<file path="src/rtl/sfr_counter_arbiter_pkg.sv">
// Shared definitions for the counter SFR arbiter.
package sfr_counter_arbiter_pkg;

  localparam int unsigned SIZE_DEFAULT = 5;

  typedef enum logic [2:0] {
    INIT,
    IDLE,
    ISSUE,
    CLEAR,
    SETTLE
  } state_e;

endpackage

</file>
<file path="src/rtl/rr_arbiter2.sv">
// Two-requester round-robin selection with a last-grant pointer.
module rr_arbiter2 (
  input  logic clk,
  input  logic rst,
  input  logic req0,
  input  logic req1,
  input  logic take,
  output logic any,
  output logic win
);

  logic last_q;
  logic last_d;

  // Winner: sole requester, or the one not granted most recently.
  always_comb begin
    any = req0 | req1;
    if (req0 && req1) begin
      win = ~last_q;
    end else begin
      win = req1;
    end
  end

  // Pointer follows every grant, refused or not.
  always_comb begin
    last_d = last_q;
    if (take && any) begin
      last_d = win;
    end
  end

  // Pointer register; 1 after reset so requester 0 wins the first tie.
  always_ff @(posedge clk) begin
    if (rst) begin
      last_q <= 1'b1;
    end else begin
      last_q <= last_d;
    end
  end

endmodule

</file>
<file path="src/rtl/sfr_counter_arbiter.sv">
// Arbitrates two requesters onto an external up/down counter SFR,
// refusing any command that would make the counter wrap.
module sfr_counter_arbiter
  import sfr_counter_arbiter_pkg::*;
#(
  parameter int unsigned SIZE = SIZE_DEFAULT
) (
  input  logic            clk,
  input  logic            rst,
  input  logic            req0,
  input  logic            dir0,
  input  logic            req1,
  input  logic            dir1,
  input  logic            clr,
  input  logic [SIZE-1:0] cnt,
  output logic            incr,
  output logic            decr,
  output logic            ld,
  output logic            gnt0,
  output logic            gnt1,
  output logic            err0,
  output logic            err1,
  output logic            busy
);

  localparam logic [SIZE-1:0] MAX = '1;

  state_e state_q, state_d;

  logic incr_q, incr_d;
  logic decr_q, decr_d;
  logic ld_q,   ld_d;
  logic gnt0_q, gnt0_d;
  logic gnt1_q, gnt1_d;
  logic err0_q, err0_d;
  logic err1_q, err1_d;
  logic busy_q, busy_d;

  logic arb_any;
  logic arb_win;
  logic arb_take;
  logic win_dir;
  logic at_limit;

  rr_arbiter2 u_arb (
    .clk  (clk),
    .rst  (rst),
    .req0 (req0),
    .req1 (req1),
    .take (arb_take),
    .any  (arb_any),
    .win  (arb_win)
  );

  // Boundary check for the selected requester's direction.
  always_comb begin
    win_dir  = arb_win ? dir1 : dir0;
    at_limit = win_dir ? (cnt == MAX) : (cnt == '0);
  end

  // Next state and next outputs. Outputs are registered, so each one is
  // decided on the transition into the state in which it is visible;
  // INIT's load therefore shows up during the SETTLE that follows it.
  always_comb begin
    state_d  = state_q;
    incr_d   = 1'b0;
    decr_d   = 1'b0;
    ld_d     = 1'b0;
    gnt0_d   = 1'b0;
    gnt1_d   = 1'b0;
    err0_d   = 1'b0;
    err1_d   = 1'b0;
    arb_take = 1'b0;
    unique case (state_q)
      INIT: begin
        state_d = SETTLE;
        ld_d    = 1'b1;
      end
      IDLE: begin
        if (clr) begin
          state_d = CLEAR;
          ld_d    = 1'b1;
        end else if (arb_any) begin
          state_d  = ISSUE;
          arb_take = 1'b1;
          gnt0_d   = ~arb_win;
          gnt1_d   = arb_win;
          err0_d   = ~arb_win & at_limit;
          err1_d   = arb_win & at_limit;
          incr_d   = win_dir & ~at_limit;
          decr_d   = ~win_dir & ~at_limit;
        end
      end
      ISSUE:   state_d = SETTLE;
      CLEAR:   state_d = SETTLE;
      SETTLE:  state_d = IDLE;
      default: state_d = INIT;
    endcase
    busy_d = (state_d != IDLE);
  end

  // State and output registers; reset aborts any pending command.
  always_ff @(posedge clk) begin
    if (rst) begin
      state_q <= INIT;
      incr_q  <= 1'b0;
      decr_q  <= 1'b0;
      ld_q    <= 1'b0;
      gnt0_q  <= 1'b0;
      gnt1_q  <= 1'b0;
      err0_q  <= 1'b0;
      err1_q  <= 1'b0;
      busy_q  <= 1'b1;
    end else begin
      state_q <= state_d;
      incr_q  <= incr_d;
      decr_q  <= decr_d;
      ld_q    <= ld_d;
      gnt0_q  <= gnt0_d;
      gnt1_q  <= gnt1_d;
      err0_q  <= err0_d;
      err1_q  <= err1_d;
      busy_q  <= busy_d;
    end
  end

  assign incr = incr_q;
  assign decr = decr_q;
  assign ld   = ld_q;
  assign gnt0 = gnt0_q;
  assign gnt1 = gnt1_q;
  assign err0 = err0_q;
  assign err1 = err1_q;
  assign busy = busy_q;

endmodule

</file>
<file path="config.mk">
export PLATFORM = asap7
export DESIGN_NAME = sfr_counter_arbiter
export DESIGN_NICKNAME = d
export VERILOG_FILES = /design/src/rtl/sfr_counter_arbiter_pkg.sv /design/src/rtl/rr_arbiter2.sv /design/src/rtl/sfr_counter_arbiter.sv
export SDC_FILE = /design/constraint.sdc
export NUM_CORES = 1
export LEC_CHECK = 0
export ABC_AREA = 0
export BUFFER_PORTS_ARGS = -buffer_cell BUFx3_ASAP7_75t_R
export CAP_MARGIN = 20
export CELL_PAD_IN_SITES_DETAIL_PLACEMENT = 1
export CELL_PAD_IN_SITES_GLOBAL_PLACEMENT = 1
export CORE_AREA = 1.2 1.2 5.8 6
export CORNER = TC
export DETAILED_ROUTE_END_ITERATION = 16
export DIE_AREA = 0 0 7 7.2
export PLACE_DENSITY_LB_ADDON = 0.1
export SKIP_CTS_REPAIR_TIMING = 1
export SYNTH_ARGS = -nofsm -noshare
export SYNTH_HDL_FRONTEND = slang
export SYNTH_HIERARCHICAL = 1
export SYNTH_MINIMUM_KEEP_SIZE = 0
export SYNTH_SLANG_ARGS = --single-unit
</file>
<file path="constraint.sdc">
# times in ps, capacitances in fF
create_clock -name clk -period 440 [get_ports clk]
set_input_delay 66 -clock clk [delete_from_list [all_inputs] [get_ports clk]]
set_output_delay 66 -clock clk [all_outputs]
set_load 0.5 [all_outputs]
</file>
# Yosys cells after proc, flatten, opt, wreduce, memory -nomap -nowiden
# Cells that the tools add are included.
dict set report op_classes {
  n_eq_ne 6
  n_mux 11
  bitwise 11
  n_reduce_logical 6
}
# op n
set op_table {}
lappend op_table {{$pmux 3 s3} 1}
lappend op_table {{$mux 1} 7}
lappend op_table {{$eq 3x2->1 const B} 2}
lappend op_table {{$mux 3} 2}
lappend op_table {{$not 1->1} 6}
lappend op_table {{$eq 5x5->1 const B} 1}
lappend op_table {{$logic_not 5->1} 1}
lappend op_table {{$and 1x1->1} 4}
lappend op_table {{$reduce_or 4->1} 1}
lappend op_table {{$eq 3x1->1 const B} 1}
lappend op_table {{$eq 3x3->1 const B} 1}
lappend op_table {{$logic_not 3->1} 1}
lappend op_table {{$ne 3x1->1 const B} 1}
lappend op_table {{$reduce_or 3->1} 1}
lappend op_table {{$logic_and 1x1->1} 2}
lappend op_table {{$pmux 1 s2} 1}
lappend op_table {{$or 1x1->1} 1}
dict set report totals {
  reg_bits 12
  inputBits 12
  elab_cells 44
}

# Logic depth before layout (Yosys ltp)
# Gate-level depths: netlist of the first run.
dict set report logic_depth {
  depth_word 6
  mapped_depth 6
  ltp_nobuf 6
}

# Modules after synthesis
# The synthesis of the first run kept the hierarchy.
# module n_inst cells_each area_per_inst_um2
set by_module_without_submodules {}
lappend by_module_without_submodules {sfr_counter_arbiter 1 55 6.678}
lappend by_module_without_submodules {rr_arbiter2 1 9 0.933}

# Worst setup path before layout of the first run
# No wires, ideal clock.
dict set report synth_timing {
  path_kind {input port to flip-flop}
  startpoint {input port cnt[1]}
  endpoint {register err0_q, in the netlist err0}
  arrival_ps 177.0
  t_required_ps 419.9
  setup_slack_ps 242.9
  stages 4
  path_cell_list {OR5x1 NOR2x1 AO21x1 AND3x2}
}
dict set report synth_via {
  elab_chain_cells 3
  word_cells_on_any_way 4
}
# item line_no
set synth_rtl {}
lappend synth_rtl {{from (decl)} sfr_counter_arbiter.sv:15} ;# input logic [SIZE-1:0] cnt,
lappend synth_rtl {{$eq 5x5->1 or $logic_not 5->1 (tied branches)} sfr_counter_arbiter.sv:58} ;# at_limit = win_dir ? (cnt == MAX) : (cnt == '0);
lappend synth_rtl {{$mux 1 (*)} sfr_counter_arbiter.sv:58}
lappend synth_rtl {{$and 1x1->1 (*)} sfr_counter_arbiter.sv:88} ;# err0_d = ~arb_win & at_limit;
lappend synth_rtl {{to (signal assigned)} sfr_counter_arbiter.sv:121} ;# err0_q <= err0_d;
lappend synth_rtl {{to (decl)} sfr_counter_arbiter.sv:35} ;# logic err0_q, err0_d;
# Mark *: on every way between the ends. The rest lies on a longest branch, timed or not.
# A chain may end at the register's enable or synchronous reset.

# Final worst setup path of the first run
dict set report layout_timing {
  startpoint {register state_q[0]}
  endpoint {register u_arb.last_q}
}
dict set report layout_via {
  elab_chain_cells 3
}
# item line_no
set layout_rtl {}
lappend layout_rtl {{from (decl)} sfr_counter_arbiter.sv:28} ;# state_e state_q, state_d;
lappend layout_rtl {{from (signal assigned)} sfr_counter_arbiter.sv:115} ;# state_q <= state_d;
lappend layout_rtl {{$eq 3x1->1} sfr_counter_arbiter.sv:74} ;# unique case (state_q)
lappend layout_rtl {{$mux 1} sfr_counter_arbiter.sv:74}
lappend layout_rtl {{via arb_take} sfr_counter_arbiter.sv:41} ;# logic arb_take;
lappend layout_rtl {{$logic_and 1x1->1} rr_arbiter2.sv:28} ;# if (take && any) begin
lappend layout_rtl {{to (signal assigned)} rr_arbiter2.sv:38} ;# last_q <= last_d;
lappend layout_rtl {{to (decl)} rr_arbiter2.sv:12} ;# logic last_q;
# The timed path passes the listed nets, and every way through them passes these cells.

==> results of run 1 <==
power groups by stage:
stage	clock network (mW)	logic [mW]	registers, mW
5_1_grt	0.0180	0.0114	0.0355
3_5_place_dp	0	0.0108	0.0367
3_3_place_gp	0	0.0106	0.0367
4_1_cts	0.0167	0.0108	0.0354
6_report	0.0165	0.0107	0.0354
2_1_floorplan	0	0.00626	0.0365
cells in the mapped netlist, drive strengths merged (2+ instances only):
cell type  number  area share
AND2            5       0.057
AND3            3       0.038
AND4            3       0.044
AO21            4       0.048
DFFHQN         12        0.46
INV            19        0.11
NAND2           3       0.034
NOR2            2       0.023
OA21            4       0.054
OA211           3       0.046
OR3             2       0.023
cell families after synthesis:
group | after synthesis
simple gates | 22
flops | 12
buf+inv | 19
compound gates | 11
worst max-delay path by stage:
stage                                     start  slack, ps                         to  cells past startpoint
after floorplan                          cnt[1]        243            err0$_SDFF_PP0_                      4
after global placement                      rst        219            decr$_SDFF_PP0_                      5
after detailed placement                    rst        219            decr$_SDFF_PP0_                      5
after CTS                 state_q[0]$_SDFF_PP0_        232  u_arb/last_q$_SDFFE_PP1P_                      6
after global routing      state_q[0]$_SDFF_PP0_        222  u_arb/last_q$_SDFFE_PP1P_                      6
final                     state_q[0]$_SDFF_PP0_        232  u_arb/last_q$_SDFFE_PP1P_                      6
cell usage in the layout (no fill, tap or decap):
master    instances
BUFx3            19
INVx1            17
DFFHQNx1         12
AND2x2            5
OA21x2            4
AO21x1            3
OA211x2           3
NAND2x1           3
BUFx2             3
INVx2             2
AND4x2            2
NOR2x1            2
AND3x2            2
OR3x1             2
AND4x1            1
AND5x1            1
OR5x1             1
OR4x1             1
AND3x1            1
OR2x4             1
AO21x2            1
area by class of cell:
| class | count | area, um^2 |
|---|---|---|
| Tap cell | 34 | 0.9914 |
| Timing Repair Buffer | 19 | 1.662 |
| Multi-Input combinational cell | 33 | 3.251 |
| Inverter | 19 | 0.8602 |
| Fill cell | 168 | 10.34 |
| Clock buffer | 3 | 0.2187 |
| Sequential cell | 12 | 3.499 |
routing by layer:
layer | vias to the layer above | wire length [um] | part of all wire | track usage
M6 | 0 | 0 | 0 | 0
M3 | 32 | 55 | 0.41 | 0.06379
M7 | - | 0 | 0 | 0
M1 | 250 | - | - | -
M5 | 0 | 6 | 0.044 | 0.01557
M2 | 286 | 59 | 0.44 | 0.07792
M4 | 10 | 14 | 0.10 | 0.02457
state kept, by name, indices dropped and copies added (netlist names):
register,count
incr,1
gnt0,1
gnt1,1
err0,1
busy,1
u_arb/last_q,1
ld,1
err1,1
state_q,3
decr,1
metrics by stage:
stage               std cells  area, um^2  hold slack, ps  power, mW  setup slack [ps]
finish                    120       10.48           47.37    0.06261             231.6
global route              120       10.48           46.39    0.06491             222.0
CTS                       120       10.48           47.91    0.06292             231.6
detailed placement        117       10.26           82.40    0.04748             218.7
global placement          117       10.26           80.06    0.04731             218.6
floorplan                  64       7.611           73.87    0.04278             242.9
==> out/results.ini, run 1 <==
[outcome]
status=complete, no violations

[synthesis]
synth_xor_area_frac=0
synth_ff_type=DFFHQNx1
synth_cell_types=19
syn_area_per_cell_um2=0.1189
ys_seq_elements=12
syn-num-nets=76
yosysWarningCount=33
synth_cells=64
synth_adder_area_share=0
syn-cell-area_um2=7.611
synth_comb_area_leader=simple AND/OR/NAND/NOR gates
synth_compound_area_frac=0.1475
synthArstFlopShare=0
yosys.area_share.simple=0.2797
seq_area_frac_synth=0.4598

[placement]
dpl.hpwl_um=119.5
place.gp.congestion=0.4594
numPortBuffers=19

[setup_path]
crit_path_cell_trace=INVx2, AND2x2, AND4x1, INVx1, OR3x1, AO21x2
startpoint_type=register
rr_endpoint=u_arb/last_q$_SDFFE_PP1P_
path_class=reg2reg
r2r-start=state_q[0]$_SDFF_PP0_
max_stage_delay_ps=68
worstPathMaxFanout=5
crit_arrival_ps=247
reg2reg_depth=6
crit_slowest_cell=DFFHQNx1
worst-r2r-setup-slack_ps=232
cp.required_ps=478
endpoint_kind=register
path_buf_inv=2
crit_family=simple AND/OR/NAND/NOR gates

[worst_hold_path]
whs_path_depth=2
hold-path-endpoint=u_arb/last_q$_SDFFE_PP1P_
hold_start=rst
hold_path_class=in2reg

[timing]
drv_slew=0
setup_viol=0
fin_crit_ps=208.4
setup_tns_ps=0
slew_headroom=0.8573
skew_ps=2.706
fmax_mhz=4798
tightestPinTransition_ps=45.66
rsz0062_at_grt=no
hold_viol=0
fin_crit_sh=0.4737

[power_and_ir_drop]
p_per_area_nw_per_um2=5972
comb_power_share=0.171
switching_share=0.2372
p_leak_nw=9.674
clockPowerShare=0.263
switchingPower_uw=14.85
vdd_drop_max_v=0.001856
p_seq_frac=0.566
power.internal_uw=47.74

[clock_network]
clock-sinks=12
cts_buffers=3
clk_latency_ps=39
cts_root_buf=BUFx2
path_clk_slew_ps=21
clockBufferDepth=2
htreeDepth=1
cts_tree=done

[final_layout]
antenna_cells=0
post-route-util=0.5035
syn2layout_area_growth_pct=37.73
drive_gt1_frac=0.4884
final_nets=100

[die]
initial_core_util=0.3656
dieArea_um2=50.40
fp.dieH_um=7.200
rows=17
io_pins=20
die_w_um=7
core_area_um2=20.82

[drt]
wl_um=135
drc=0
drtPass1Iterations=1
vias=578
vias_per_cell=4.817
drt_iter0_markers=0
ant_nets=0
drt-wirelength-per-cell_um=1.125

[global_route]
groute.usage.overall=0.03681
grt_pass1_vias=600
gr-total-overflow=0
grt_pass1_wl_um=238
grt_start_max_net_pins=7

[run]
max_cap_viol_count=0

No activity file was read; power rests on OpenSTA's default activity.
==> inputs of run 2 (changes only) <==
--- a/config.mk
+++ b/config.mk
@@ -10,10 +10,10 @@
 export CAP_MARGIN = 20
 export CELL_PAD_IN_SITES_DETAIL_PLACEMENT = 1
 export CELL_PAD_IN_SITES_GLOBAL_PLACEMENT = 1
-export CORE_AREA = 1.2 1.2 5.8 6
+export CORE_AREA = 1.2 1.2 6.2 6.4
 export CORNER = TC
 export DETAILED_ROUTE_END_ITERATION = 16
-export DIE_AREA = 0 0 7 7.2
+export DIE_AREA = 0 0 7.4 7.6
 export PLACE_DENSITY_LB_ADDON = 0.1
 export SKIP_CTS_REPAIR_TIMING = 1
 export SYNTH_ARGS = -nofsm -noshare
==> constraint.sdc (replaced) <==
# times in ps, capacitances in fF
create_clock -name clk -period 170 [get_ports clk]
set_input_delay 25.5 -clock clk [delete_from_list [all_inputs] [get_ports clk]]
set_output_delay 25.5 -clock clk [all_outputs]
set_load 0.5 [all_outputs]
==> out/results.ini, run 2 (synthesized netlist as in run 1, its figures left out) <==
[drt]
wl_um=151  ; was 135 um
drc=0  ; unchanged
vias=592  ; was 578
ant_nets=0  ; unchanged
drt-wirelength-per-cell_um=1.144  ; was 1.125 um
drt_iter0_markers=14  ; was 0
drtPass1Iterations=2  ; was 1
vias_per_cell=4.485  ; was 4.817

[timing]
slew_headroom=0.8983  ; was 0.8573
hold_viol=0  ; unchanged
fmax_mhz=5221  ; was 4798 MHz
holdWs_ps=9.330  ; was 47.37 ps
setup_ws_ps=-21.55  ; was 231.6 ps
drv_slew=0  ; unchanged
rsz0062_at_grt=yes  ; was no
setup_viol=8  ; was 0
fin_crit_sh=1.127  ; was 0.4737
setup_tns_ps=-66.15  ; was 0 ps
tightestPinTransition_ps=32.54  ; was 45.66 ps
skew_ps=2.667  ; was 2.706 ps
fin_crit_ps=191.5  ; was 208.4 ps

[setup_path]
startpoint_type=register  ; unchanged
crit_family=simple AND/OR/NAND/NOR gates  ; unchanged
endpoint_kind=register  ; unchanged
cp.required_ps=208  ; was 478 ps
path_buf_inv=2  ; unchanged
crit_arrival_ps=230  ; was 247 ps
crit_slowest_cell=DFFHQNx1  ; unchanged
crit_path_cell_trace=INVx2, AND2x4, AND4x1, INVx1, OR3x1, AO21x2  ; was INVx2, AND2x2, AND4x1, INVx1, OR3x1, AO21x2
worstPathMaxFanout=4  ; was 5
max_stage_delay_ps=59  ; was 68 ps
path_class=reg2reg  ; unchanged

[placement]
dp.cells=127  ; was 117
dpl-instance-area_um2=11.08  ; was 10.26 um^2
place.gp.congestion=0.4521  ; was 0.4594
numPortBuffers=19  ; unchanged
dpl.hpwl_um=126.4  ; was 119.5 um
pre_cts_ws_ps=-16.92  ; was 218.7 ps

[outcome]
status=finished, violations left  ; was complete, no violations
violations=setup timing

[clock_network]
cts_buffers=3  ; unchanged
clockBufferDepth=2  ; unchanged
htreeDepth=1  ; unchanged
clock-sinks=12  ; unchanged
path_clk_slew_ps=24  ; was 21 ps
cts_tree=done  ; unchanged
cts_root_buf=BUFx2  ; unchanged
clk_latency_ps=41  ; was 39 ps

[die]
fp.dieH_um=7.600  ; was 7.200 um
core_area_um2=23.88  ; was 20.82 um^2
die_w_um=7.400  ; was 7 um
io_pins=20  ; unchanged
initial_core_util=0.3187  ; was 0.3656
dieArea_um2=56.24  ; was 50.40 um^2
rows=18  ; was 17

[final_layout]
n_fill_cell=180  ; was 168
post-route-util=0.4823  ; was 0.5035
fin_cells=132  ; was 120
regArea_um2=3.499  ; unchanged
largest_register_ffs=3  ; unchanged
drive_gt1_frac=0.5521  ; was 0.4884
multi_input_area_um2=3.310  ; was 3.251 um^2
antenna_cells=0  ; unchanged
regMostFlops=state_q  ; unchanged
final_nets=109  ; was 100
final_common_cell=BUFx3  ; unchanged
syn2layout_area_growth_pct=51.34  ; was 37.73%
final_area_um2=11.52  ; was 10.48 um^2
final_cell_mix=BUFx3 (28), INVx1 (16), DFFHQNx1 (12), AND2x2 (4), OA21x2 (4)  ; was BUFx3 (19), INVx1 (17), DFFHQNx1 (12), AND2x2 (5), OA21x2 (4)

[global_route]
grt_pass1_vias=670  ; was 600
gr-total-overflow=0  ; unchanged
grt_pass1_wl_um=259  ; was 238 um
groute.usage.overall=0.03729  ; was 0.03681
grt_start_max_net_pins=8  ; was 7

[worst_hold_path]
hold_path_class=in2reg  ; unchanged

[power_and_ir_drop]
p_per_area_nw_per_um2=16010  ; was 5972 nW/um^2
p_leak_nw=11.13  ; was 9.674 nW
power_uw=184.5  ; was 62.61 uW
vdd_drop_max_v=0.005145  ; was 0.001856 V

[run]
max_cap_viol_count=0  ; unchanged

==> run 2: worst paths after layout <==
| path | startpoint | to | slack [ps] | depth (start not counted) |
|---|---|---|---|---|
| hold / removal | dir0 | decr$_SDFF_PP0_ | 9 | 3 |
| hold reg to reg | u_arb/last_q$_SDFFE_PP1P_ | u_arb/last_q$_SDFFE_PP1P_ | 91 | 3 |
| setup / recovery | state_q[0]$_SDFF_PP0_ | u_arb/last_q$_SDFFE_PP1P_ | -22 | 6 |
| setup reg to reg | state_q[0]$_SDFF_PP0_ | u_arb/last_q$_SDFFE_PP1P_ | -22 | 6 |
==> run 2: worst reg2reg max path: cells and delay by family, from the launching register on <==
family / cells / stage delay, ps
AO/OA/AOI/OAI: 1 / 24
AND/OR/NAND/NOR: 3 / 82
buffers and inverters: 2 / 23
flip-flops: 1 / 59
==> run 2: report_power, final <==
group / total, mW / switching (mW) / internal, mW
clock: 0.0574 / 0.0286 / 0.0288
combinational: 0.0365 / 0.0141 / 0.0224
sequential: 0.0906 / 0.00199 / 0.0886
total: 0.184 / 0.0447 / 0.140
==> run 2: routing by layer <==
| layer | wire length [um] | up-vias | track usage |
|---|---|---|---|
| M7 | 0 | - | 0 |
| M4 | 18 | 11 | 0.02331 |
| M6 | 0 | 0 | 0 |
| M1 | - | 269 | - |
| M5 | 12 | 0 | 0.02697 |
| M3 | 63 | 27 | 0.06545 |
| M2 | 57 | 285 | 0.07015 |
==> run 2: area by class of cell <==
class,instances,share of cell area
Sequential cell,12,0.3038
Multi-Input combinational cell,33,0.2873
Timing Repair Buffer,28,0.2127
Tap cell,36,0.09114
Inverter,19,0.07595
Clock buffer,4,0.02911
